This design was run with modified .lib files in place of the original ASAP7 PDK's. Gate delays, capacitances and power were changed (see the excerpt below), so these are not the results of the original ASAP7. The PDK's .lef, .gds and wire RC files are unchanged.

--- src/rtl/taus_pkg.sv ---
// Shared taus88 constants, state type, FSM encoding and step/seed helpers.
package taus_pkg;

    localparam logic [31:0] TAUS_MASK0 = 32'hFFFFFFFE;
    localparam logic [31:0] TAUS_MASK1 = 32'hFFFFFFF8;
    localparam logic [31:0] TAUS_MASK2 = 32'hFFFFFFF0;

    localparam int unsigned TAUS_SH0_A = 13;
    localparam int unsigned TAUS_SH0_B = 19;
    localparam int unsigned TAUS_SH0_C = 12;
    localparam int unsigned TAUS_SH1_A = 2;
    localparam int unsigned TAUS_SH1_B = 25;
    localparam int unsigned TAUS_SH1_C = 4;
    localparam int unsigned TAUS_SH2_A = 3;
    localparam int unsigned TAUS_SH2_B = 11;
    localparam int unsigned TAUS_SH2_C = 17;

    localparam logic [31:0] TAUS_XOR1 = 32'h10850089;
    localparam logic [31:0] TAUS_XOR2 = 32'h89305309;

    localparam logic [31:0] TAUS_MIN0 = 32'd2;
    localparam logic [31:0] TAUS_MIN1 = 32'd8;
    localparam logic [31:0] TAUS_MIN2 = 32'd16;

    typedef struct packed {
        logic [31:0] s0;
        logic [31:0] s1;
        logic [31:0] s2;
    } taus_state_t;

    typedef enum logic [1:0] {
        ST_UNSEEDED,
        ST_WARMUP,
        ST_RUN
    } taus_fsm_t;

    // Each component needs a minimum value or its sequence degenerates.
    function automatic taus_state_t taus_sanitise(input taus_state_t s);
        taus_state_t r;
        r = s;
        if (r.s0 < TAUS_MIN0) r.s0 = r.s0 | TAUS_MIN0;
        if (r.s1 < TAUS_MIN1) r.s1 = r.s1 | TAUS_MIN1;
        if (r.s2 < TAUS_MIN2) r.s2 = r.s2 | TAUS_MIN2;
        return r;
    endfunction

    function automatic taus_state_t taus_expand(input logic [31:0] base);
        taus_state_t r;
        r.s0 = base;
        r.s1 = base ^ TAUS_XOR1;
        r.s2 = base ^ TAUS_XOR2;
        return taus_sanitise(r);
    endfunction

    function automatic taus_state_t taus_step(input taus_state_t s);
        taus_state_t r;
        r.s0 = ((s.s0 & TAUS_MASK0) << TAUS_SH0_C) ^ (((s.s0 << TAUS_SH0_A) ^ s.s0) >> TAUS_SH0_B);
        r.s1 = ((s.s1 & TAUS_MASK1) << TAUS_SH1_C) ^ (((s.s1 << TAUS_SH1_A) ^ s.s1) >> TAUS_SH1_B);
        r.s2 = ((s.s2 & TAUS_MASK2) << TAUS_SH2_C) ^ (((s.s2 << TAUS_SH2_A) ^ s.s2) >> TAUS_SH2_B);
        return r;
    endfunction

    function automatic logic [31:0] taus_sample(input taus_state_t s);
        return s.s0 ^ s.s1 ^ s.s2;
    endfunction

endpackage

--- src/rtl/taus_core.sv ---
// One taus88 channel: state register with seed load and single-step advance.
// o_sample is the sample the state would produce on its next step.
module taus_core
    import taus_pkg::*;
#(
    parameter logic [31:0] CH_OFFSET = 32'h0
) (
    input  logic        clk,
    input  logic        reset,
    input  logic        i_load,
    input  logic        i_step,
    input  logic [31:0] i_seed,
    output logic [31:0] o_sample
);

    taus_state_t r_state;
    taus_state_t w_next;

    assign w_next   = taus_step(r_state);
    assign o_sample = taus_sample(w_next);

    always_ff @(posedge clk) begin
        if (reset) begin
            r_state <= taus_expand(CH_OFFSET);
        end else if (i_load) begin
            r_state <= taus_expand(i_seed + CH_OFFSET);
        end else if (i_step) begin
            r_state <= w_next;
        end
    end

endmodule

--- src/rtl/taus_urng_multi.sv ---
// Multi-channel taus88 URNG with seeding, warm-up discard and valid/ready output.
// Optional macro TAUS_CNT_EN adds sample_cnt, the count of accepted handshakes.
module taus_urng_multi
    import taus_pkg::*;
#(
    parameter int unsigned NUM_CH    = 2,
    parameter int unsigned WARMUP    = 8,
    parameter logic [31:0] CH_STRIDE = 32'h9E3779B9
) (
    input  logic                  clk,
    input  logic                  reset,
    input  logic [31:0]           seed,
    input  logic                  seed_load,
    input  logic                  out_ready,
    output logic                  out_valid,
    output logic [NUM_CH*32-1:0]  y,
`ifdef TAUS_CNT_EN
    output logic [31:0]           sample_cnt,
`endif
    output logic                  seeded
);

    taus_fsm_t             r_fsm;
    logic [7:0]            r_warm_cnt;
    logic                  r_out_valid;
    logic                  r_seeded;
    logic [NUM_CH*32-1:0]  r_y;
    logic [NUM_CH*32-1:0]  w_samples;
    logic                  w_adv;
    logic                  w_step;

    assign w_adv  = !r_out_valid || out_ready;
    // Seed load overrides stepping inside the cores, so gate it here too.
    assign w_step = !seed_load &&
                    ((r_fsm == ST_WARMUP) || ((r_fsm == ST_RUN) && w_adv));

    for (genvar c = 0; c < NUM_CH; c++) begin : g_ch
        taus_core #(
            .CH_OFFSET (32'(c) * CH_STRIDE)
        ) u_core (
            .clk      (clk),
            .reset    (reset),
            .i_load   (seed_load),
            .i_step   (w_step),
            .i_seed   (seed),
            .o_sample (w_samples[c*32 +: 32])
        );
    end

    always_ff @(posedge clk) begin
        if (reset) begin
            r_fsm       <= ST_UNSEEDED;
            r_warm_cnt  <= '0;
            r_out_valid <= 1'b0;
            r_seeded    <= 1'b0;
            r_y         <= '0;
        end else if (seed_load) begin
            r_fsm       <= (WARMUP > 0) ? ST_WARMUP : ST_RUN;
            r_warm_cnt  <= '0;
            r_out_valid <= 1'b0;
            r_seeded    <= 1'b0;
        end else begin
            case (r_fsm)
                ST_WARMUP: begin
                    if (r_warm_cnt == 8'(WARMUP - 1)) begin
                        r_fsm      <= ST_RUN;
                        r_warm_cnt <= '0;
                        r_seeded   <= 1'b1;
                    end else begin
                        r_warm_cnt <= r_warm_cnt + 8'd1;
                    end
                end
                ST_RUN: begin
                    r_seeded <= 1'b1;
                    if (w_adv) begin
                        r_y         <= w_samples;
                        r_out_valid <= 1'b1;
                    end
                end
                default: begin
                    r_out_valid <= 1'b0;
                end
            endcase
        end
    end

`ifdef TAUS_CNT_EN
    logic [31:0] r_sample_cnt;

    always_ff @(posedge clk) begin
        if (reset || seed_load) begin
            r_sample_cnt <= '0;
        end else if (r_out_valid && out_ready) begin
            r_sample_cnt <= r_sample_cnt + 32'd1;
        end
    end

    assign sample_cnt = r_sample_cnt;
`endif

    assign out_valid = r_out_valid;
    assign y         = r_y;
    assign seeded    = r_seeded;

endmodule

--- config.mk ---
export PLATFORM = asap7
export DESIGN_NAME = taus_urng_multi
export DESIGN_NICKNAME = d
export VERILOG_FILES = /design/src/rtl/taus_pkg.sv /design/src/rtl/taus_core.sv /design/src/rtl/taus_urng_multi.sv
export SDC_FILE = /design/constraint.sdc
export NUM_CORES = 1
export LEC_CHECK = 0
export BC_NLDM_LIB_FILES = /design/modified/asap7sc7p5t_AO_RVT_FF_nldm_211120.lib /design/modified/asap7sc7p5t_INVBUF_RVT_FF_nldm_220122.lib /design/modified/asap7sc7p5t_OA_RVT_FF_nldm_211120.lib /design/modified/asap7sc7p5t_SIMPLE_RVT_FF_nldm_211120.lib /design/modified/asap7sc7p5t_SEQ_RVT_FF_nldm_220123.lib
export BUFFER_PORTS_ARGS = -buffer_cell BUFx2_ASAP7_75t_R
export CAP_MARGIN = 10
export CORE_MARGIN = 0.75
export CORE_UTILIZATION = 30
export CORNER = BC
export CTS_BUF_LIST = BUFx4_ASAP7_75t_R
export DETAILED_ROUTE_END_ITERATION = 10
export SLEW_MARGIN = 20
export SYNTH_ARGS = -nofsm -noshare
export SYNTH_HDL_FRONTEND = slang
export SYNTH_SLANG_ARGS = --single-unit
--- constraint.sdc ---
# times in ps, capacitances in fF
create_clock -name clk -period 1095 [get_ports clk]
set_input_delay 109.5 -clock clk [delete_from_list [all_inputs] [get_ports clk]]
set_output_delay 109.5 -clock clk [all_outputs]
set_load 1 [all_outputs]
--- asap7_excerpts/config.mk ---
# Excerpt of asap7/config.mk
# The design's config.mk overrides what is set with ?=.
export DONT_USE_CELLS          = *x1p*_ASAP7* *xp*_ASAP7*
export DONT_USE_CELLS          += SDF* ICG*
export MIN_ROUTING_LAYER       ?= M2
export MIN_CLK_ROUTING_LAYER   ?= M4
export MAX_ROUTING_LAYER       ?= M7
--- asap7_excerpts/tech.lef ---
# Excerpt of asap7/lef/asap7_tech_1x_201209.lef
LAYER M2
  TYPE ROUTING ;
  DIRECTION HORIZONTAL ;
  WIDTH 0.018 ;
  PITCH 0.045 0.036 ;
END M2
LAYER M3
  TYPE ROUTING ;
  DIRECTION VERTICAL ;
  PITCH 0.036 ;
  WIDTH 0.018 ;
END M3
LAYER M4
  TYPE ROUTING ;
  DIRECTION HORIZONTAL ;
  PITCH 0.048 ;
  WIDTH 0.024 ;
END M4
LAYER M5
  TYPE ROUTING ;
  DIRECTION VERTICAL ;
  PITCH 0.048 ;
  WIDTH 0.024 ;
END M5
LAYER M6
  TYPE ROUTING ;
  DIRECTION HORIZONTAL ;
  PITCH 0.064 ;
  WIDTH 0.032 ;
END M6
LAYER M7
  TYPE ROUTING ;
  DIRECTION VERTICAL ;
  PITCH 0.064 ;
  WIDTH 0.032 ;
  TYPE ROUTING ;
  DIRECTION VERTICAL ;
END M7
# Excerpt of asap7/lef/asap7sc7p5t_28_R_1x_220121a.lef
SITE asap7sc7p5t
  CLASS CORE ;
  SIZE 0.054 BY 0.270 ;
END asap7sc7p5t
--- asap7_excerpts/setRC.tcl ---
# Excerpt of asap7/setRC.tcl
# kohm/um and fF/um, for estimates until the routed wires are extracted.
set_layer_rc -layer M2 -resistance 4.62311E-02 -capacitance 1.84542E-01
set_layer_rc -layer M3 -resistance 3.63251E-02 -capacitance 1.53955E-01
set_layer_rc -layer M4 -resistance 2.03083E-02 -capacitance 1.89434E-01
set_layer_rc -layer M5 -resistance 1.93005E-02 -capacitance 1.71593E-01
set_layer_rc -layer M6 -resistance 1.18619E-02 -capacitance 1.76146E-01
set_layer_rc -layer M7 -resistance 1.25311E-02 -capacitance 1.47030E-01
set_wire_rc -signal -resistance 3.23151E-02 -capacitance 1.73323E-01
set_wire_rc -clock -resistance 5.13971E-02 -capacitance 1.44549E-01
--- asap7_excerpts/modified/cells.lib ---
/* modified .lib (not the original values) */
/* An excerpt, not the whole library; the values are the modified ones that the flow read. It holds,
   for a selection of cell families, the type with the most instances after synthesis of run 1. Some
   cells of the worst setup path after layout of run 1 are included. Delay tables are given for some
   arcs of that path, cut to the rows and columns near its slews and loads. Where several tables fit
   an arc's edges, the slowest sets its delay; tables that set no delay on this path are left out.
   Further tables are examples, with their first few index points only. All files have the units and
   conditions of the first. Other cells, attributes and tables are omitted. */
/* /design/modified/asap7sc7p5t_AO_RVT_FF_nldm_211120.lib (modified) */
library (asap7sc7p5t_AO_RVT_FF_nldm_211120) {
  delay_model : table_lookup;
  capacitive_load_unit (1,ff);
  leakage_power_unit : "1pW";
  time_unit : "1ps";
  voltage_unit : "1V";
  input_threshold_pct_fall : 50;
  input_threshold_pct_rise : 50;
  nom_voltage : 0.77;
  output_threshold_pct_fall : 50;
  output_threshold_pct_rise : 50;
  slew_lower_threshold_pct_fall : 10;
  slew_lower_threshold_pct_rise : 10;
  slew_upper_threshold_pct_fall : 90;
  slew_upper_threshold_pct_rise : 90;
  lu_table_template (delay_template_7x7_x1) {
    variable_1 : input_net_transition;
    variable_2 : total_output_net_capacitance;
  }
  cell (AO21x1_ASAP7_75t_R) {
    area : 0.08748;
    leakage_power () {
      value : 177.973;
    }
    pin (Y) {
      direction : output;
      function : "(A1 * A2) + (B)";
      timing () {
        related_pin : "B";
        timing_sense : positive_unate;
        timing_type : combinational;
        when : "(!A1 * A2)";
        cell_fall (delay_template_7x7_x1) {
          index_1 ("20, 40, 80");
          index_2 ("0.72, 1.44");
          values ( \
            "20.9177, 23.4551", \
            "24.6267, 27.261", \
            "30.1656, 32.9261" \
          );
        }
      }
    }
    pin (A1) {
      direction : input;
      capacitance : 0.576607;
    }
    pin (A2) {
      direction : input;
      capacitance : 0.589781;
    }
    pin (B) {
      direction : input;
      capacitance : 0.590051;
    }
  }
}
/* /design/modified/asap7sc7p5t_INVBUF_RVT_FF_nldm_220122.lib (modified) */
library (asap7sc7p5t_INVBUF_RVT_FF_nldm_211120) {
  lu_table_template (delay_template_7x7_x1) {
    variable_1 : input_net_transition;
    variable_2 : total_output_net_capacitance;
  }
  cell (BUFx2_ASAP7_75t_R) {
    area : 0.0729;
    leakage_power () {
      value : 144.384;
    }
    pin (Y) {
      direction : output;
      function : "A";
    }
    pin (A) {
      direction : input;
      capacitance : 0.525108;
    }
  }
  cell (BUFx6f_ASAP7_75t_R) {
    area : 0.1458;
    pin (Y) {
      direction : output;
      function : "A";
      timing () {
        related_pin : "A";
        timing_sense : positive_unate;
        timing_type : combinational;
        cell_fall (delay_template_7x7_x1) {
          index_1 ("160, 320");
          index_2 ("46.08, 92.16");
          values ( \
            "97.745, 129.524", \
            "122.095, 153.999" \
          );
        }
      }
    }
    pin (A) {
      direction : input;
      capacitance : 1.21318;
    }
  }
  cell (INVx1_ASAP7_75t_R) {
    area : 0.04374;
    leakage_power () {
      value : 35.5517;
    }
    pin (Y) {
      direction : output;
      function : "!A";
      timing () {
        related_pin : "A";
        timing_sense : negative_unate;
        timing_type : combinational;
        cell_rise (delay_template_7x7_x1) {
          index_1 ("5, 10, 20");
          index_2 ("0.72, 1.44, 2.88");
          values ( \
            "5.40546, 7.46082, 11.4855", \
            "6.94372, 9.21103, 13.2176", \
            "9.12066, 12.1323, 16.878" \
          );
        }
      }
    }
    pin (A) {
      direction : input;
      capacitance : 0.704227;
    }
  }
}
/* /design/modified/asap7sc7p5t_OA_RVT_FF_nldm_211120.lib (modified) */
library (asap7sc7p5t_OA_RVT_FF_nldm_211120) {
  lu_table_template (delay_template_7x7_x1) {
    variable_1 : input_net_transition;
    variable_2 : total_output_net_capacitance;
  }
  power_lut_template (power_template_7x7_x1) {
    variable_1 : input_transition_time;
    variable_2 : total_output_net_capacitance;
  }
  cell (OA211x2_ASAP7_75t_R) {
    area : 0.11664;
    leakage_power () {
      value : 137.338;
    }
    pin (Y) {
      direction : output;
      function : "(A1 * B * C) + (A2 * B * C)";
      timing () {
        related_pin : "B";
        timing_sense : positive_unate;
        timing_type : combinational;
        when : "(A1 * A2 * C)";
        cell_fall (delay_template_7x7_x1) {
          index_1 ("160, 320");
          index_2 ("1.44, 2.88, 5.76");
          values ( \
            "90.0856, 94.8003, 101.992", \
            "124.336, 129.644, 137.706" \
          );
        }
      }
      internal_power () {
        related_pin : "C";
        when : "(!A1 * A2 * B)";
        rise_power (power_template_7x7_x1) {
          index_1 ("5, 10");
          index_2 ("1.44, 2.88, 5.76");
          values ( \
            "0.258802, 0.265568, 0.275981", \
            "0.256402, 0.262939, 0.273442" \
          );
        }
      }
    }
    pin (A1) {
      direction : input;
      capacitance : 0.746809;
    }
    pin (A2) {
      direction : input;
      capacitance : 0.787178;
    }
    pin (B) {
      direction : input;
      capacitance : 0.603083;
    }
    pin (C) {
      direction : input;
      capacitance : 0.61722;
    }
  }
}
/* /design/modified/asap7sc7p5t_SIMPLE_RVT_FF_nldm_211120.lib (modified) */
library (asap7sc7p5t_SIMPLE_RVT_FF_nldm_250407) {
  lu_table_template (delay_template_7x7) {
    variable_1 : input_net_transition;
    variable_2 : total_output_net_capacitance;
  }
  power_lut_template (power_template_7x7) {
    variable_1 : input_transition_time;
    variable_2 : total_output_net_capacitance;
  }
  cell (AND2x2_ASAP7_75t_R) {
    area : 0.08748;
    cell_leakage_power : 199.229;
    leakage_power () {
      value : 199.229;
    }
    pin (Y) {
      direction : output;
      function : "(A * B)";
      timing () {
        related_pin : "B";
        timing_sense : positive_unate;
        timing_type : combinational;
        cell_fall (delay_template_7x7) {
          index_1 ("5, 10, 20");
          index_2 ("1.44, 2.88");
          values ( \
            "26.048, 30.2428", \
            "29.1187, 33.3139", \
            "35.0992, 39.2657" \
          );
        }
      }
    }
    pin (A) {
      direction : input;
      capacitance : 0.605114;
    }
    pin (B) {
      direction : input;
      capacitance : 0.617402;
    }
  }
  cell (NAND2x1_ASAP7_75t_R) {
    area : 0.08748;
    cell_leakage_power : 93.4692;
    leakage_power () {
      value : 93.4692;
    }
    pin (Y) {
      direction : output;
      function : "(!A) + (!B)";
      timing () {
        related_pin : "A";
        timing_sense : negative_unate;
        timing_type : combinational;
        cell_rise (delay_template_7x7) {
          index_1 ("40, 80");
          index_2 ("5.76, 11.52");
          values ( \
            "58.6075, 85.288", \
            "78.6035, 109.872" \
          );
        }
      }
    }
    pin (A) {
      direction : input;
      capacitance : 1.01424;
    }
    pin (B) {
      direction : input;
      capacitance : 1.01572;
    }
  }
  cell (NOR2x1_ASAP7_75t_R) {
    area : 0.08748;
    cell_leakage_power : 64.6808;
    leakage_power () {
      value : 64.6808;
    }
    pin (Y) {
      direction : output;
      function : "(!A * !B)";
    }
    pin (A) {
      direction : input;
      capacitance : 1.19838;
    }
    pin (B) {
      direction : input;
      capacitance : 1.21461;
    }
  }
  cell (NOR2x2_ASAP7_75t_R) {
    area : 0.1458;
    pin (Y) {
      direction : output;
      function : "(!A * !B)";
      timing () {
        related_pin : "B";
        timing_sense : negative_unate;
        timing_type : combinational;
        cell_fall (delay_template_7x7) {
          index_1 ("80, 160, 320");
          index_2 ("11.52, 23.04");
          values ( \
            "51.1805, 74.9058", \
            "66.8105, 98.0119", \
            "87.2378, 128.751" \
          );
        }
      }
    }
    pin (A) {
      direction : input;
      capacitance : 2.31914;
    }
    pin (B) {
      direction : input;
      capacitance : 2.44924;
    }
  }
  cell (OR3x1_ASAP7_75t_R) {
    area : 0.08748;
    cell_leakage_power : 93.1926;
    leakage_power () {
      value : 93.1926;
    }
    pin (Y) {
      direction : output;
      function : "(A) + (B) + (C)";
    }
    pin (A) {
      direction : input;
      capacitance : 0.817119;
    }
    pin (B) {
      direction : input;
      capacitance : 0.766484;
    }
    pin (C) {
      direction : input;
      capacitance : 0.807835;
    }
  }
  cell (OR3x4_ASAP7_75t_R) {
    area : 0.13122;
    pin (Y) {
      direction : output;
      function : "(A) + (B) + (C)";
      timing () {
        related_pin : "B";
        timing_sense : positive_unate;
        timing_type : combinational;
        cell_fall (delay_template_7x7) {
          index_1 ("80, 160");
          index_2 ("46.08, 92.16, 184.32");
          values ( \
            "115.298, 154.175, 229.584", \
            "133.779, 172.931, 248.503" \
          );
        }
      }
    }
    pin (A) {
      direction : input;
      capacitance : 0.818059;
    }
    pin (B) {
      direction : input;
      capacitance : 0.766638;
    }
    pin (C) {
      direction : input;
      capacitance : 0.802843;
    }
  }
  cell (XNOR2x2_ASAP7_75t_R) {
    area : 0.16038;
    cell_leakage_power : 310.274;
    leakage_power () {
      value : 310.274;
    }
    pin (Y) {
      direction : output;
      function : "(A * B) + (!A * !B)";
      timing () {
        related_pin : "A";
        timing_sense : non_unate;
        timing_type : combinational;
        cell_rise (delay_template_7x7) {
          index_1 ("5, 10");
          index_2 ("1.44, 2.88, 5.76");
          values ( \
            "25.2971, 28.0633, 33.0297", \
            "26.7067, 29.4795, 34.4408" \
          );
        }
      }
      internal_power () {
        related_pin : "B";
        rise_power (power_template_7x7) {
          index_1 ("5, 10");
          index_2 ("1.44, 2.88, 5.76");
          values ( \
            "1.20438, 1.22339, 1.23952", \
            "1.19288, 1.21075, 1.22787" \
          );
        }
      }
    }
    pin (A) {
      direction : input;
      capacitance : 1.02813;
    }
    pin (B) {
      direction : input;
      capacitance : 0.963623;
    }
  }
}
/* /design/modified/asap7sc7p5t_SEQ_RVT_FF_nldm_220123.lib (modified) */
library (asap7sc7p5t_SEQ_RVT_FF_nldm_220123) {
  lu_table_template (delay_template_7x7) {
    variable_1 : input_net_transition;
    variable_2 : total_output_net_capacitance;
  }
  power_lut_template (passive_power_template_7x1) {
    variable_1 : input_transition_time;
  }
  cell (DFFHQNx1_ASAP7_75t_R) {
    area : 0.2916;
    leakage_power () {
      value : 324.001;
    }
    pin (QN) {
      direction : output;
      function : "IQN";
      timing () {
        related_pin : "CLK";
        timing_sense : non_unate;
        timing_type : rising_edge;
        cell_fall (delay_template_7x7) {
          index_1 ("20, 40");
          index_2 ("1.44, 2.88, 5.76");
          values ( \
            "61.2506, 70.0815, 83.6402", \
            "67.2501, 76.0789, 89.6373" \
          );
        }
      }
    }
    pin (CLK) {
      direction : input;
      capacitance : 0.563771;
      internal_power () {
        when : "(!D * !QN)";
        fall_power (passive_power_template_7x1) {
          index_1 ("5, 10, 20");
          values ( \
            "1.1387, 1.12951, 1.12133" \
          );
        }
      }
    }
    pin (D) {
      direction : input;
      capacitance : 0.671058;
    }
    ff (IQN,IQNN) {
      clocked_on : "CLK";
      next_state : "!D";
    }
  }
}
# results with the modified .lib
## Yosys cells after proc, flatten, opt, wreduce, memory -nomap -nowiden

Cells that the tools add are included.

| storage, ports and cells | value |
|---|---|
| bits of input ports | 36 |
| word-level logic and storage cells | 81 |
| register bits | 268 |
| output and inout bits | 66 |

| operators by class | value |
|---|---|
| equal/unequal tests | 5 |
| magnitude comparators | 6 |
| reduce and logical (&&, ||, !) cells | 16 |
| mux-type cells | 18 |
| bitwise gates (word level) | 22 |
| add/subtract/negate cells | 2 |

Operator list:

| cell | number |
|---|---|
| 2-to-1 mux 96 bit | 4 |
| bitwise XOR 32 bit | 10 |
| less-than comparator 32 x 2 -> 1 bit (second input constant) | 2 |
| less-than comparator 32 x 4 -> 1 bit (second input constant) | 2 |
| less-than comparator 32 x 5 -> 1 bit (second input constant) | 2 |
| bitwise XOR 32 x 13 -> 32 bit | 2 |
| bitwise XOR 32 x 21 -> 32 bit | 2 |
| bitwise XOR 32 x 7 -> 32 bit | 2 |
| adder 32 bit (second input constant) | 1 |
| NOT 11 bit | 2 |
| NOT 7 bit | 2 |
| 2-to-1 mux 5 bit | 2 |
| adder 8 x 1 -> 8 bit (second input constant) | 1 |
| equality test 8 x 3 -> 1 bit (second input constant) | 1 |
| 2-to-1 mux 4 bit | 2 |
| 2-to-1 mux 8 bit | 1 |
| AND reduction 2 bit | 4 |
| nonzero test 2 bit | 4 |
| 2-to-1 mux 1 bit | 5 |
| 2-to-1 mux 2 bit | 2 |
| case mux 1 bit (2 select lines) | 2 |
| AND reduction 3 bit | 1 |
| equality test 2 x 1 -> 1 bit (second input constant) | 1 |
| equality test 2 bit (second input constant) | 1 |
| 7 further kinds | 11 |

## Depth between registers and ports, before layout

Gate-level depths: netlist of run 1.

| logic depth | value |
|---|---|
| word-level depth | 7 |
| depth in mapped cells | 10 |
| depth with buffers taken out | 8 |

## By module

A second synthesis of run 1 with hierarchy kept.

| unflattened totals | value |
|---|---|
| cells, all modules | 1745 |
| area total of the unflattened synthesis | 227.652 µm² |

Modules (own cells, without submodules):

| module | seq. area each (µm²) | instances | area an instance (µm²) | cells each |
|---|---|---|---|---|
| taus_core (g_ch[1].u_core) | 25.661 | 1 | 97.555 | 759 |
| taus_core (g_ch[0].u_core) | 25.661 | 1 | 84.068 | 643 |
| taus_urng_multi | 22.162 | 1 | 46.029 | 343 |

## Worst setup path after synthesis of run 1

Ideal clock, no wire load.

| timing | value |
|---|---|
| path kind | input to register |
| start point | in seed[28] |
| end point | reg g_ch[1].u_core.r_state[65] (netlist name) |
| buffers on the path | 1 |
| data arrival time | 479.6 ps |
| required time | 1072.0 ps |
| stages on the path | 9 |
| library setup time | 23.0 ps |
| path slack | 592.4 ps |
| path through | BUFx3 > OR4x1 > OR3x1 > OR4x1 > OAI21x1 > XOR2x1 > AND5x1 > AND5x1 > OA211x2 |

| on the way | value |
|---|---|
| cells in the longest elaborated chain, start to end | 4 |

Ends and longest elaborated chain:

| item | RTL line | source |
|---|---|---|
| from (decl) | taus_urng_multi.sv:12 | `input logic [31:0] seed,` |
| adder 32 bit | taus_core.sv:26 | `r_state <= taus_expand(i_seed + CH_OFFSET);` |
| less-than comparator 32 x 2 -> 1 bit | taus_pkg.sv:41 | `if (r.s0 < TAUS_MIN0) r.s0 = r.s0 \| TAUS_MIN0;` |
| 2-to-1 mux 2 bit | taus_pkg.sv:41 |  |
| 2-to-1 mux 96 bit | taus_core.sv:25 | `end else if (i_load) begin` |
| to (signal assigned) | taus_core.sv:24 | `r_state <= taus_expand(CH_OFFSET);` |
| to (signal assigned) | taus_core.sv:26 |  |
| to (signal assigned) | taus_core.sv:28 | `r_state <= w_next;` |
| to (decl) | taus_core.sv:16 | `taus_state_t r_state;` |

No other way between the ends.
A chain may end at the register's enable or synchronous reset.

## Worst setup path in the final report of run 1

| timing | value |
|---|---|
| start point | reg r_fsm[0] |
| end point | reg g_ch[0].u_core.r_state[7] (netlist name) |

| on the way | value |
|---|---|
| cells in the longest elaborated chain, start to end | 5 |
| elaborated cells between the ends (all ways) | 6 |
| those cells by class | eq/ne: 2; reduce/logical: 4 |

Ends and longest elaborated chain:

| item | RTL line | source |
|---|---|---|
| from (decl) | taus_urng_multi.sv:23 | `taus_fsm_t r_fsm;` |
| from (signal assigned) | taus_urng_multi.sv:58 | `r_fsm <= (WARMUP > 0) ? ST_WARMUP : ST_RUN;` |
| equality test 2 bit | taus_urng_multi.sv:35 | `((r_fsm == ST_WARMUP) \|\| ((r_fsm == ST_RUN) && w_adv));` |
| logical AND 1 bit | taus_urng_multi.sv:35 |  |
| logical OR 1 bit * | taus_urng_multi.sv:35 |  |
| logical AND 1 bit * | taus_urng_multi.sv:34 | `assign w_step = !seed_load &&` |
| nonzero test 2 bit (no source line) * | - |  |
| to (signal assigned) | taus_core.sv:24 |  |
| to (signal assigned) | taus_core.sv:26 |  |
| to (signal assigned) | taus_core.sv:28 |  |
| to (decl) | taus_core.sv:16 |  |

Mark *: on every way between the ends. The rest lies on a longest branch, timed or not.

## The excerpt's cells in the synthesized netlist of run 1

Instances and area:

| cell type | number | area (µm²) |
|---|---|---|
| DFFHQNx1 | 252 | 73.483 |
| OA211x2 | 168 | 19.596 |
| XNOR2x2 | 155 | 24.859 |
| INVx1 | 148 | 6.474 |
| BUFx2 | 122 | 8.894 |
| AO21x1 | 99 | 8.661 |
| NAND2x1 | 80 | 6.998 |
| NOR2x1 | 71 | 6.211 |
| OR3x1 | 47 | 4.112 |
| AND2x2 | 25 | 2.187 |
| BUFx6f | 9 | 1.312 |
| other types (31) | 444 | 59.282 |
| total | 1620 | 222.068 |

## Worst setup path after layout of run 1, arc by arc

Loads are pin plus wire capacitance. Wire resistance can move a delay away from a plain table lookup.

| launch | value |
|---|---|
| path kind | register to register |
| launch clock arrival | 139.2 ps |

Arc by arc:

| cell type | arc | edge in and out | wire delay to the input (ps) | input transition (ps) | load capacitance (fF) | cell delay (ps) | arrival at the output (ps) |
|---|---|---|---|---|---|---|---|
| DFFHQNx1 | CLK->QN | rise->fall | 0.0 | 21.9 | 3.35 | 72.8 | 212.0 |
| NAND2x1 | A->Y | fall->rise | 0.2 | 42.1 | 6.20 | 61.6 | 273.8 |
| NOR2x2 | B->Y | rise->fall | 0.4 | 82.7 | 16.84 | 57.6 | 331.7 |
| OR3x4 | B->Y | fall->fall | 0.7 | 92.1 | 74.77 | 116.4 | 448.8 |
| BUFx6f | A->Y | fall->fall | 45.2 | 214.4 | 91.10 | 111.2 | 605.2 |
| OA211x2 | B->Y | fall->fall | 48.9 | 219.4 | 0.80 | 100.6 | 754.7 |
| AO21x1 | B->Y | fall->fall | 0.1 | 21.2 | 0.65 | 20.9 | 775.7 |
| AND2x2 | B->Y | fall->fall | 0.0 | 12.8 | 0.76 | 28.8 | 804.6 |

| end of the path | value |
|---|---|
| data arrival time | 804.6 ps |
| required time | 1229.3 ps |
| path slack | 424.7 ps |

# results with the modified .lib
==> results of run 1 <==
==> sequential cells by signal, indices dropped and copies added, names as in the netlist <==
register             cells
g_ch.u_core.r_state    176
out_valid                1
r_fsm                    2
r_warm_cnt               8
seeded                   1
y                       64
==> through the flow <==
step / power, uW / worst slack [ps] / utilization
after floorplan: 888 / 592 / -
after global placement: 927 / 449 / 0.309
after detailed placement: 928 / 447 / 0.309
after CTS: 1200 / 476 / 0.319
after global routing: 1220 / 431 / 0.320
final: 1200 / 425 / 0.320
==> metal layers <==
layer  vias up  part of all wire
M1        5654                 -
M2        8612              0.44
M3        1047              0.42
M4         100              0.12
M5           2             0.020
M6           0                 0
M7           -                 0
==> how the worst max path moves through the flow <==
| stage | to | slack (ps) | cells past startpoint |
|---|---|---|---|
| 2_1_floorplan | g_ch[1].u_core.r_state[65] | 592 | 9 |
| 3_3_place_gp | g_ch[0].u_core.r_state[10] | 449 | 8 |
| 3_5_place_dp | g_ch[0].u_core.r_state[7] | 447 | 8 |
| 4_1_cts | g_ch[0].u_core.r_state[7] | 476 | 7 |
| 5_1_grt | g_ch[0].u_core.r_state[7] | 431 | 7 |
| 6_report | g_ch[0].u_core.r_state[7] | 425 | 7 |
==> cell families (layout without fill, tap and decap cells) <==
| kind of cell | Yosys count | count (layout) | share of synthesized area |
|---|---|---|---|
| DFF | 252 | 252 | 0.331 |
| xor gates and xnor gates | 230 | 230 | 0.166 |
| and+or+nand+nor | 336 | 336 | 0.141 |
| AOI/OAI and AO/OA | 511 | 511 | 0.281 |
| buffers and inverters | 291 | 331 | 0.0805 |
==> worst min-delay path: stages <==
cell and delay [ps]:
BUFx2 33, NAND2x1 23, AO221x1 25
==> area by class of cell <==
type,count,area [um^2],share of cell area
Tap cell,251,7.32,0.0312
Clock buffer,66,6.74,0.0287
Timing Repair Buffer,113,9.32,0.0397
Inverter,148,6.52,0.0278
Sequential cell,252,73.5,0.313
Clock inverter,4,0.233,0.000995
Multi-Input combinational cell,1077,131,0.558
==> power groups by stage <==
stage	logic [uW]	registers [uW]	clock network, uW
2_1_floorplan	261	627	0
3_3_place_gp	293	634	0
3_5_place_dp	294	634	0
4_1_cts	294	613	288
5_1_grt	306	615	302
6_report	296	613	287
==> cells in the final DEF, fill, tap and decap left out, types with 73 or more instances in the layout <==
cell type / synthesis / final
AO21x1: 99 / 99
NAND2x1: 80 / 80
INVx1: 148 / 146
DFFHQNx1: 252 / 252
XNOR2x2: 155 / 155
XOR2x2: 73 / 73
BUFx2: 122 / 99
OA211x2: 168 / 168
OA21x2: 86 / 86
AOI211x1: 83 / 83
==> results by group, run 1 <==
Placed design
  – Routability cong.: between 0.5 and 0.6
  – Dpl cells: around 1800
  – Placed cell area: about 230 um^2
  – Post-DP HPWL: 4.17 mm
  – I/O Buffers: 101

Outcome
  – Status: completed

Global route
  – Pin count of the biggest net entering global routing: slightly below 100
  – Grt peak-use layer: M2
  – M2 Use GR: 0.215
  – Vias in the first global route: approximately 13000
  – Gr usage total: 0.0817
  – M4 GRT Util: 0.0357
  – M3 GRT Util: 0.138
  – Grt ovf: 0
  – First-pass GRT wire length: between 8 and 9 mm

Power
  – Power density of the placed cells: 5100 nW/um^2
  – Peak supply drop: approximately 0.0017 V
  – Int Pwr: 904 uW
  – Clock power share: 0.240
  – Sequential Power Share: 0.513
  – Gate power share: 0.247
  – Sw Pwr: 292 uW
  – Leak: approximately 0.27 uW
  – Sw frac: 0.244

Die
  – Chip width: between 20 and 30 um
  – Floorplan row count: 100
  – Die height: around 29 um
  – Initial Util: 0.303
  – Num ports: around 100
  – Core area: roughly 730 um^2
  – Die ar.: 824 um^2

Routing
  – Antenna viol nets, final: 0
  – DRC: 0
  – Avg Vias per Cell: 8.07
  – Wire length per cell: slightly above 3 um
  – WL M3: roughly 2.4 mm
  – DRT Wirelength: between 5 and 6 mm
  – DRT iter0 DRCs: 458
  – M4 routed WL: just over 700 um
  – DRT Pass-1 Iters: 5
  – Total number of vias: between 15000 and 20000
  – M2 Wirelength: between 2 and 3 mm

STA
  – Final Hold Fails: 0
  – RSZ-0062 raised after global routing: false
  – Max frequency: around 1500 MHz
  – Worst-Margin Slew: about 260 ps
  – Final setup violation count: 0
  – Fin crit share: 0.612
  – Total negative setup slack: 0 ps
  – WHS: around 32 ps
  – Clock skew: just under 8 ps
  – Slew Viols, Final: 0
  – Final Critical Period: between 600 and 700 ps
  – Slew headroom: 0.203

Yosys
  – Mapped Cells: approximately 1600
  – Library cells used by synthesis: 42
  – Synthesized Nets: between 1500 and 2000
  – Most used DFF post-synth: DFFHQNx1
  – Average cell area after synthesis: around 0.14 um^2
  – Post-synth top area share: 0.331
  – Synthesized flop and latch total: 252
  – Synth Warn #: 1
  – Area leader, netlist: DFFHQNx1
  – Post-synth top cells: DFFHQNx1, OA211x2, XNOR2x2
  – Synth async-reset ratio: 0
  – Synth area leaders: DFFHQNx1, XNOR2x2, OA211x2
  – Synth Cell Area: 222 um^2
  – Sequential share of the synthesized area: 0.331
  – Top-count cell post-synth: DFFHQNx1

Worst setup path
  – Top delay family on crit path: simple AND/OR/NAND/NOR gates
  – RR Startpoint: r_fsm[0]
  – Largest stage delay on the critical path: between 100 and 150 ps
  – CP startpoint kind: register
  – Slowest CP cell: OR3x4
  – Crit. End Element: register
  – Critical path class: register to register
  – Worst endpoint required time: roughly 1200 ps
  – RR Endpoint: g_ch[0].u_core.r_state[7]
  – Reg2reg setup slack: 425 ps
  – Crit-path cells: NAND2x1 -> NOR2x2 -> OR3x4 -> BUFx6f -> OA211x2 -> AO21x1 -> AND2x2
  – CP startpoint: r_fsm[0]
  – WP buf/inv: 1
  – Crit path max fanout: 96
  – Worst path arrival time: a little over 800 ps
  – FF-to-FF path depth: 7

Final layout
  – Area grow syn2layout: 5.57%
  – Fill cell count: approximately 3300
  – Post-layout nets: roughly 1700
  – Share of cells above drive strength 1: 0.448
  – Final Cell Area: between 200 and 250 um^2
  – Layout Cells excl Fill: about 1900
  – # diodes: 0

Clocking
  – Post-CTS sizing: 0
  – CTS sink count: approximately 250
  – Num CTS Buffers: 50
  – Worst skew pair latency: approximately 140 ps
  – H-Tree Depth: 2
  – CTS tree: built
  – Post-CTS Repair Setup Buffers: 0
  – Max Root-Sink Buffers: 3
  – CTS Root Cell: BUFx4
  – Post-CTS Hold Fix Bufs: 0
  – Clock-pin slew on the worst setup and hold paths: roughly 23 ps

Worst hold path
  – Hold Path Class: primary input to register
  – Worst min-delay path endpoint: g_ch[0].u_core.r_state[9]
  – Hold depth: 3
  – Hold Crit Start: seed[9]

Run
  – Max-cap violations: 0
Power figures use the tool's default switching activity.
==> inputs of run 2 (changes only) <==
==> constraint.sdc (replaced) <==
# times in ps, capacitances in fF
create_clock -name clk -period 606 [get_ports clk]
set_input_delay 60.6 -clock clk [delete_from_list [all_inputs] [get_ports clk]]
set_output_delay 60.6 -clock clk [all_outputs]
set_load 1 [all_outputs]
# results with the modified .lib
==> results by group, run 2 (same netlist as run 1, synthesis figures left out) <==
Global route
  – Grt ovf: 0
  – First-pass GRT wire length: ~8.5 mm
  – Gr usage total: 0.0839
  – Pin count of the biggest net entering global routing: 101
  – Vias in the first global route: around 13000

Final layout
  – # diodes: 0
  – Fin util: 0.323
  – Area grow syn2layout: 6.72%
  – Max reg flops: roughly 180
  – Share of cells above drive strength 1: 0.457
  – Final Cell Area: around 240 um^2
  – Commonest non-fill, non-tap cell in the layout: DFFHQNx1
  – Post-layout nets: between 1500 and 2000
  – Most frequent cells in the layout: DFFHQNx1, OA211x2, XNOR2x2
  – Fill cell count: 3305
  – Largest Register: g_ch.u_core.r_state

STA
  – Max frequency: roughly 2100 MHz
  – Fin crit share: 0.786
  – Clock skew: 7.88 ps
  – PnR worst setup slack: 130 ps
  – Slew headroom: 0.243
  – Final Hold Fails: 0
  – Final setup violation count: 0
  – Total negative setup slack: 0 ps
  – Final Critical Period: 476 ps
  – RSZ-0062 raised after global routing: false
  – Slew Viols, Final: 0
  – Worst-Margin Slew: approximately 240 ps

Routing
  – DRC: 0
  – DRT Pass-1 Iters: 6
  – Avg Vias per Cell: approximately 8.1
  – DRT iter0 DRCs: roughly 410
  – DRT Wirelength: between 5 and 6 mm
  – Wire length per cell: 3.08 um
  – Total number of vias: about 16000
  – Antenna viol nets, final: 0

Power
  – Int Pwr: 1640 uW
  – Power density of the placed cells: about 9200 nW/um^2
  – Leak: 0.274 uW
  – Sequential Power Share: 0.510
  – Clock power share: 0.240
  – Peak supply drop: about 0.0022 V
  – Sw frac: 0.243
  – Gate power share: 0.249
  – Sw Pwr: between 500 and 600 uW

Worst setup path
  – Largest stage delay on the critical path: around 90 ps
  – Slowest CP cell: BUFx6f
  – Crit path max fanout: just under 50
  – CP startpoint: r_fsm[0]
  – Crit-path cells: NAND2x1 -> NOR2x2 -> OR3x4 -> BUFx6f -> OA211x2 -> AOI211x1
  – RR Startpoint: r_fsm[0]
  – FF-to-FF path depth: 6
  – Reg2reg setup slack: roughly 130 ps
  – Critical path class: register to register
  – Worst endpoint required time: 725 ps
  – Worst path arrival time: about 600 ps
  – RR Endpoint: g_ch[0].u_core.r_state[87]
  – CP startpoint kind: register
  – Crit. End Element: register

Run
  – Max-cap violations: 0

Clocking
  – Num CTS Buffers: 50
  – Clock-pin slew on the worst setup and hold paths: approximately 22 ps
  – Max Root-Sink Buffers: 3
  – CTS Root Cell: BUFx4
  – CTS tree: built
  – H-Tree Depth: 2
  – Worst skew pair latency: 137 ps
  – CTS sink count: 252

Die
  – Die height: between 20 and 30 um
  – Floorplan row count: 100
  – Core area: roughly 730 um^2
  – Chip width: around 29 um
  – Num ports: between 100 and 150
  – Initial Util: 0.303
  – Die ar.: a little over 800 um^2

Placed design
  – Post-DP HPWL: approximately 4.4 mm
  – I/O Buffers: 101
  – Routability cong.: slightly below 0.6
  – Pre-CTS WS: around 98 ps
  – Placed cell area: 228 um^2

Worst hold path
  – Hold Crit Start: seed[31]
  – Hold depth: 5
  – Worst min-delay path endpoint: g_ch[1].u_core.r_state[31]
  – Hold Path Class: primary input to register

Outcome
  – Status: completed
-- run 2: what timing repair did --
action / 4_1_cts / 5_1_grt
hold buffers: 15 / 3
hold endpoints to repair: 58 / 4
setup buffers: 0 / 0
setup endpoints to repair: 0 / 0
gates resized for setup: 0 / 0
-- run 2: through the flow --
| step | hold WS, ps | cells | total power (uW) |
|---|---|---|---|
| floorplan | 56.9 | 1620 | 1600 |
| global placement | 59.1 | 1850 | 1680 |
| detailed placement | 59.7 | 1850 | 1680 |
| CTS | 0.949 | 1935 | 2170 |
| global route | 0.661 | 1939 | 2220 |
| finish | 11.5 | 1939 | 2170 |
-- run 2: worst max-delay path by stage --
stage	endpoint	slack [ps]	cells past startpoint
final	g_ch[0].u_core.r_state[87]	130	6
after global routing	g_ch[0].u_core.r_state[87]	124	6
after CTS	g_ch[0].u_core.r_state[48]	149	6
after detailed placement	g_ch[1].u_core.r_state[65]	98	9
after global placement	g_ch[1].u_core.r_state[65]	101	9
after floorplan	g_ch[1].u_core.r_state[65]	152	9
-- run 2: final cells by class --
cell class | instances | area, um^2 | area share
multi-input cells | 1077 | 131 | 0.552
flip-flops and latches | 252 | 73.5 | 0.310
repair buffers | 141 | 11.7 | 0.0495
well taps | 251 | 7.32 | 0.0309
clock buffers | 69 | 7.04 | 0.0297
inverters | 148 | 6.52 | 0.0275
clock inverters | 1 | 0.0583 | 0.000246
-- run 2: critical path, delay by kind of cell, from the launching register on --
| family | cells | cell delay (ps) |
|---|---|---|
| flops | 1 | 73 |
| compound gates | 2 | 75 |
| buf+inv | 1 | 90 |
| simple gates | 3 | 162 |
-- run 2: power groups by stage --
stage	Clock, uW	Sequential, uW	Combinational [uW]
3_5_place_dp	0	1150	534
3_3_place_gp	0	1150	534
2_1_floorplan	0	1130	472
5_1_grt	551	1110	558
4_1_cts	526	1110	537
6_report	522	1110	542
-- run 2: metal layers --
metal | routed length (um) | global-route usage
M3 | 2440 | 0.140
M2 | 2750 | 0.233
M5 | 117 | 0.0155
M4 | 650 | 0.0256
M6 | 1 | 0
M7 | 0 | 0
==> inputs of run 3 (changes only) <==
==> constraint.sdc (replaced) <==
# times in ps, capacitances in fF
create_clock -name clk -period 420 [get_ports clk]
set_input_delay 42 -clock clk [delete_from_list [all_inputs] [get_ports clk]]
set_output_delay 42 -clock clk [all_outputs]
set_load 1 [all_outputs]
# results with the modified .lib
==> results by group, run 3 (same netlist as run 1, synthesis figures left out) <==
Outcome
  – Status: completed

Power
  – Clock power share: 0.241
  – Power density of the placed cells: around 13000 nW/um^2
  – Sw frac: 0.251
  – Sequential Power Share: 0.502
  – Leak: 0.290 uW
  – Gate power share: 0.257
  – Sw Pwr: ~800 uW
  – Int Pwr: between 2000 and 2500 uW
  – Peak supply drop: between 0.003 and 0.004 V
  – Tot Pwr: 3190 uW

Die
  – Floorplan row count: 100
  – Chip width: about 29 um
  – Initial Util: 0.303
  – Core area: ~730 um^2
  – Die ar.: approximately 800 um^2
  – Num ports: approximately 100
  – Die height: about 29 um

Clocking
  – Num CTS Buffers: between 40 and 50
  – Clock-pin slew on the worst setup and hold paths: 24 ps
  – Max Root-Sink Buffers: 3
  – CTS tree: built
  – Post-CTS sizing: 0
  – CTS sink count: 252
  – Worst skew pair latency: about 140 ps
  – H-Tree Depth: 2
  – CTS Root Cell: BUFx4

Final layout
  – Largest Register: g_ch.u_core.r_state
  – Layout Cells excl Fill: just over 2000
  – Share of cells above drive strength 1: 0.496
  – Fill cell count: 3392
  – Most frequent cells in the layout: DFFHQNx1, OA211x2, XNOR2x2
  – Post-layout nets: between 1500 and 2000
  – Commonest non-fill, non-tap cell in the layout: DFFHQNx1
  – # diodes: 0
  – Area of the multi-input gates: 131 um^2
  – Area grow syn2layout: 11.9%
  – Register area: 73.5 um^2
  – Max reg flops: between 150 and 200
  – Final Cell Area: 249 um^2

Worst hold path
  – Hold Crit Start: seed[3]
  – Hold depth: 5
  – Hold Path Class: primary input to register
  – Worst min-delay path endpoint: g_ch[0].u_core.r_state[35]

Worst setup path
  – Worst endpoint required time: approximately 540 ps
  – Crit path max fanout: 25
  – CP startpoint kind: register
  – FF-to-FF path depth: 7
  – Critical path class: register to register
  – Reg2reg setup slack: 12 ps
  – RR Startpoint: r_fsm[0]
  – Crit. End Element: register
  – Worst path arrival time: between 500 and 600 ps
  – RR Endpoint: g_ch[1].u_core.r_state[42]

Global route
  – First-pass GRT wire length: ~8.8 mm
  – Pin count of the biggest net entering global routing: 64
  – Grt ovf: 0
  – Gr usage total: 0.0868
  – Vias in the first global route: roughly 14000

Routing
  – Highest metal used: M5
  – M2 Wirelength: ~2.7 mm
  – DRT Wirelength: approximately 6.1 mm
  – DRT Pass-1 Iters: 6
  – Avg Vias per Cell: about 7.9
  – DRC: 0
  – DRT iter0 DRCs: around 400
  – Total number of vias: about 16000
  – WL M3: 2.60 mm
  – Wire length per cell: about 3.0 um
  – M4 routed WL: about 700 um
  – Antenna viol nets, final: 0

Placed design
  – Routability cong.: between 0.5 and 0.6
  – I/O Buffers: between 100 and 150
  – Pre-CTS WS: -27.6 ps
  – Dpl cells: a little under 2000
  – Post-DP HPWL: about 4.6 mm
  – Placed cell area: ~240 um^2

STA
  – Worst-Margin Slew: between 150 and 200 ps
  – Total negative setup slack: 0 ps
  – Fin crit share: 0.972
  – PnR worst setup slack: 11.8 ps
  – Slew Viols, Final: 0
  – Final Critical Period: 408 ps
  – Slew headroom: 0.438
  – Final setup violation count: 0
  – Final Hold Fails: 0
  – Max frequency: roughly 2500 MHz
  – Clock skew: approximately 11 ps
  – RSZ-0062 raised after global routing: false

Run
  – Max-cap violations: 0
[run 3: cell types whose count changed in the layout (fill, tap and decap cells not counted), sizes merged]
cell,delta
BUF,+121
INV,+10
[run 3: critical path, cell delays in order, from the launching register on]
cell	delay (ps)
DFFHQNx1	73
NAND2x1	46
NOR2x2	20
OR3x4	71
BUFx6f	56
AND2x2	63
OA21x2	29
AOI211x1	13
[run 3: power groups by stage]
stage / clock (uW) / combinational, uW / sequential (uW)
2_1_floorplan: 0 / 683 / 1630
3_3_place_gp: 0 / 808 / 1650
3_5_place_dp: 0 / 811 / 1650
4_1_cts: 773 / 817 / 1600
5_1_grt: 807 / 846 / 1600
6_report: 769 / 819 / 1600
[run 3: worst max path at each step]
stage,start,end,slack [ps],cells after the start
6_report,r_fsm[0],g_ch[1].u_core.r_state[42],12,7
5_1_grt,r_fsm[0],g_ch[1].u_core.r_state[74],9,7
4_1_cts,r_fsm[0],g_ch[1].u_core.r_state[86],24,7
3_5_place_dp,seed[1],g_ch[1].u_core.r_state[65],-28,9
3_3_place_gp,seed[1],g_ch[1].u_core.r_state[65],-30,9
2_1_floorplan,seed[1],g_ch[1].u_core.r_state[65],-6,10
[run 3: cell type report]
class	instances	share of cell area
multi-input combinational	1077	0.527
sequential	252	0.296
timing repair buffer	265	0.0918
tap	251	0.0295
clock buffer	66	0.0271
inverter	148	0.0262
clock inverter	11	0.00258
[run 3: metrics by stage]
| step | utilization | hold WS (ps) |
|---|---|---|
| after floorplan | - | 56.9 |
| after global placement | 0.327 | 59.4 |
| after detailed placement | 0.327 | 59.8 |
| after CTS | 0.339 | 0.784 |
| after global routing | 0.339 | 0.915 |
| final | 0.339 | 8.37 |
[run 3: layer usage]
metal	vias up	track usage
M1	5963	-
M2	9163	0.236
M3	1017	0.149
M4	123	0.0267
M5	0	0.0153
M6	0	0
M7	-	0
[run 3: timing repair]
item / CTS / global route
hold buffers: 23 / 0
setup buffers: 0 / 0
endpoints found under the hold margin: 56 / 0
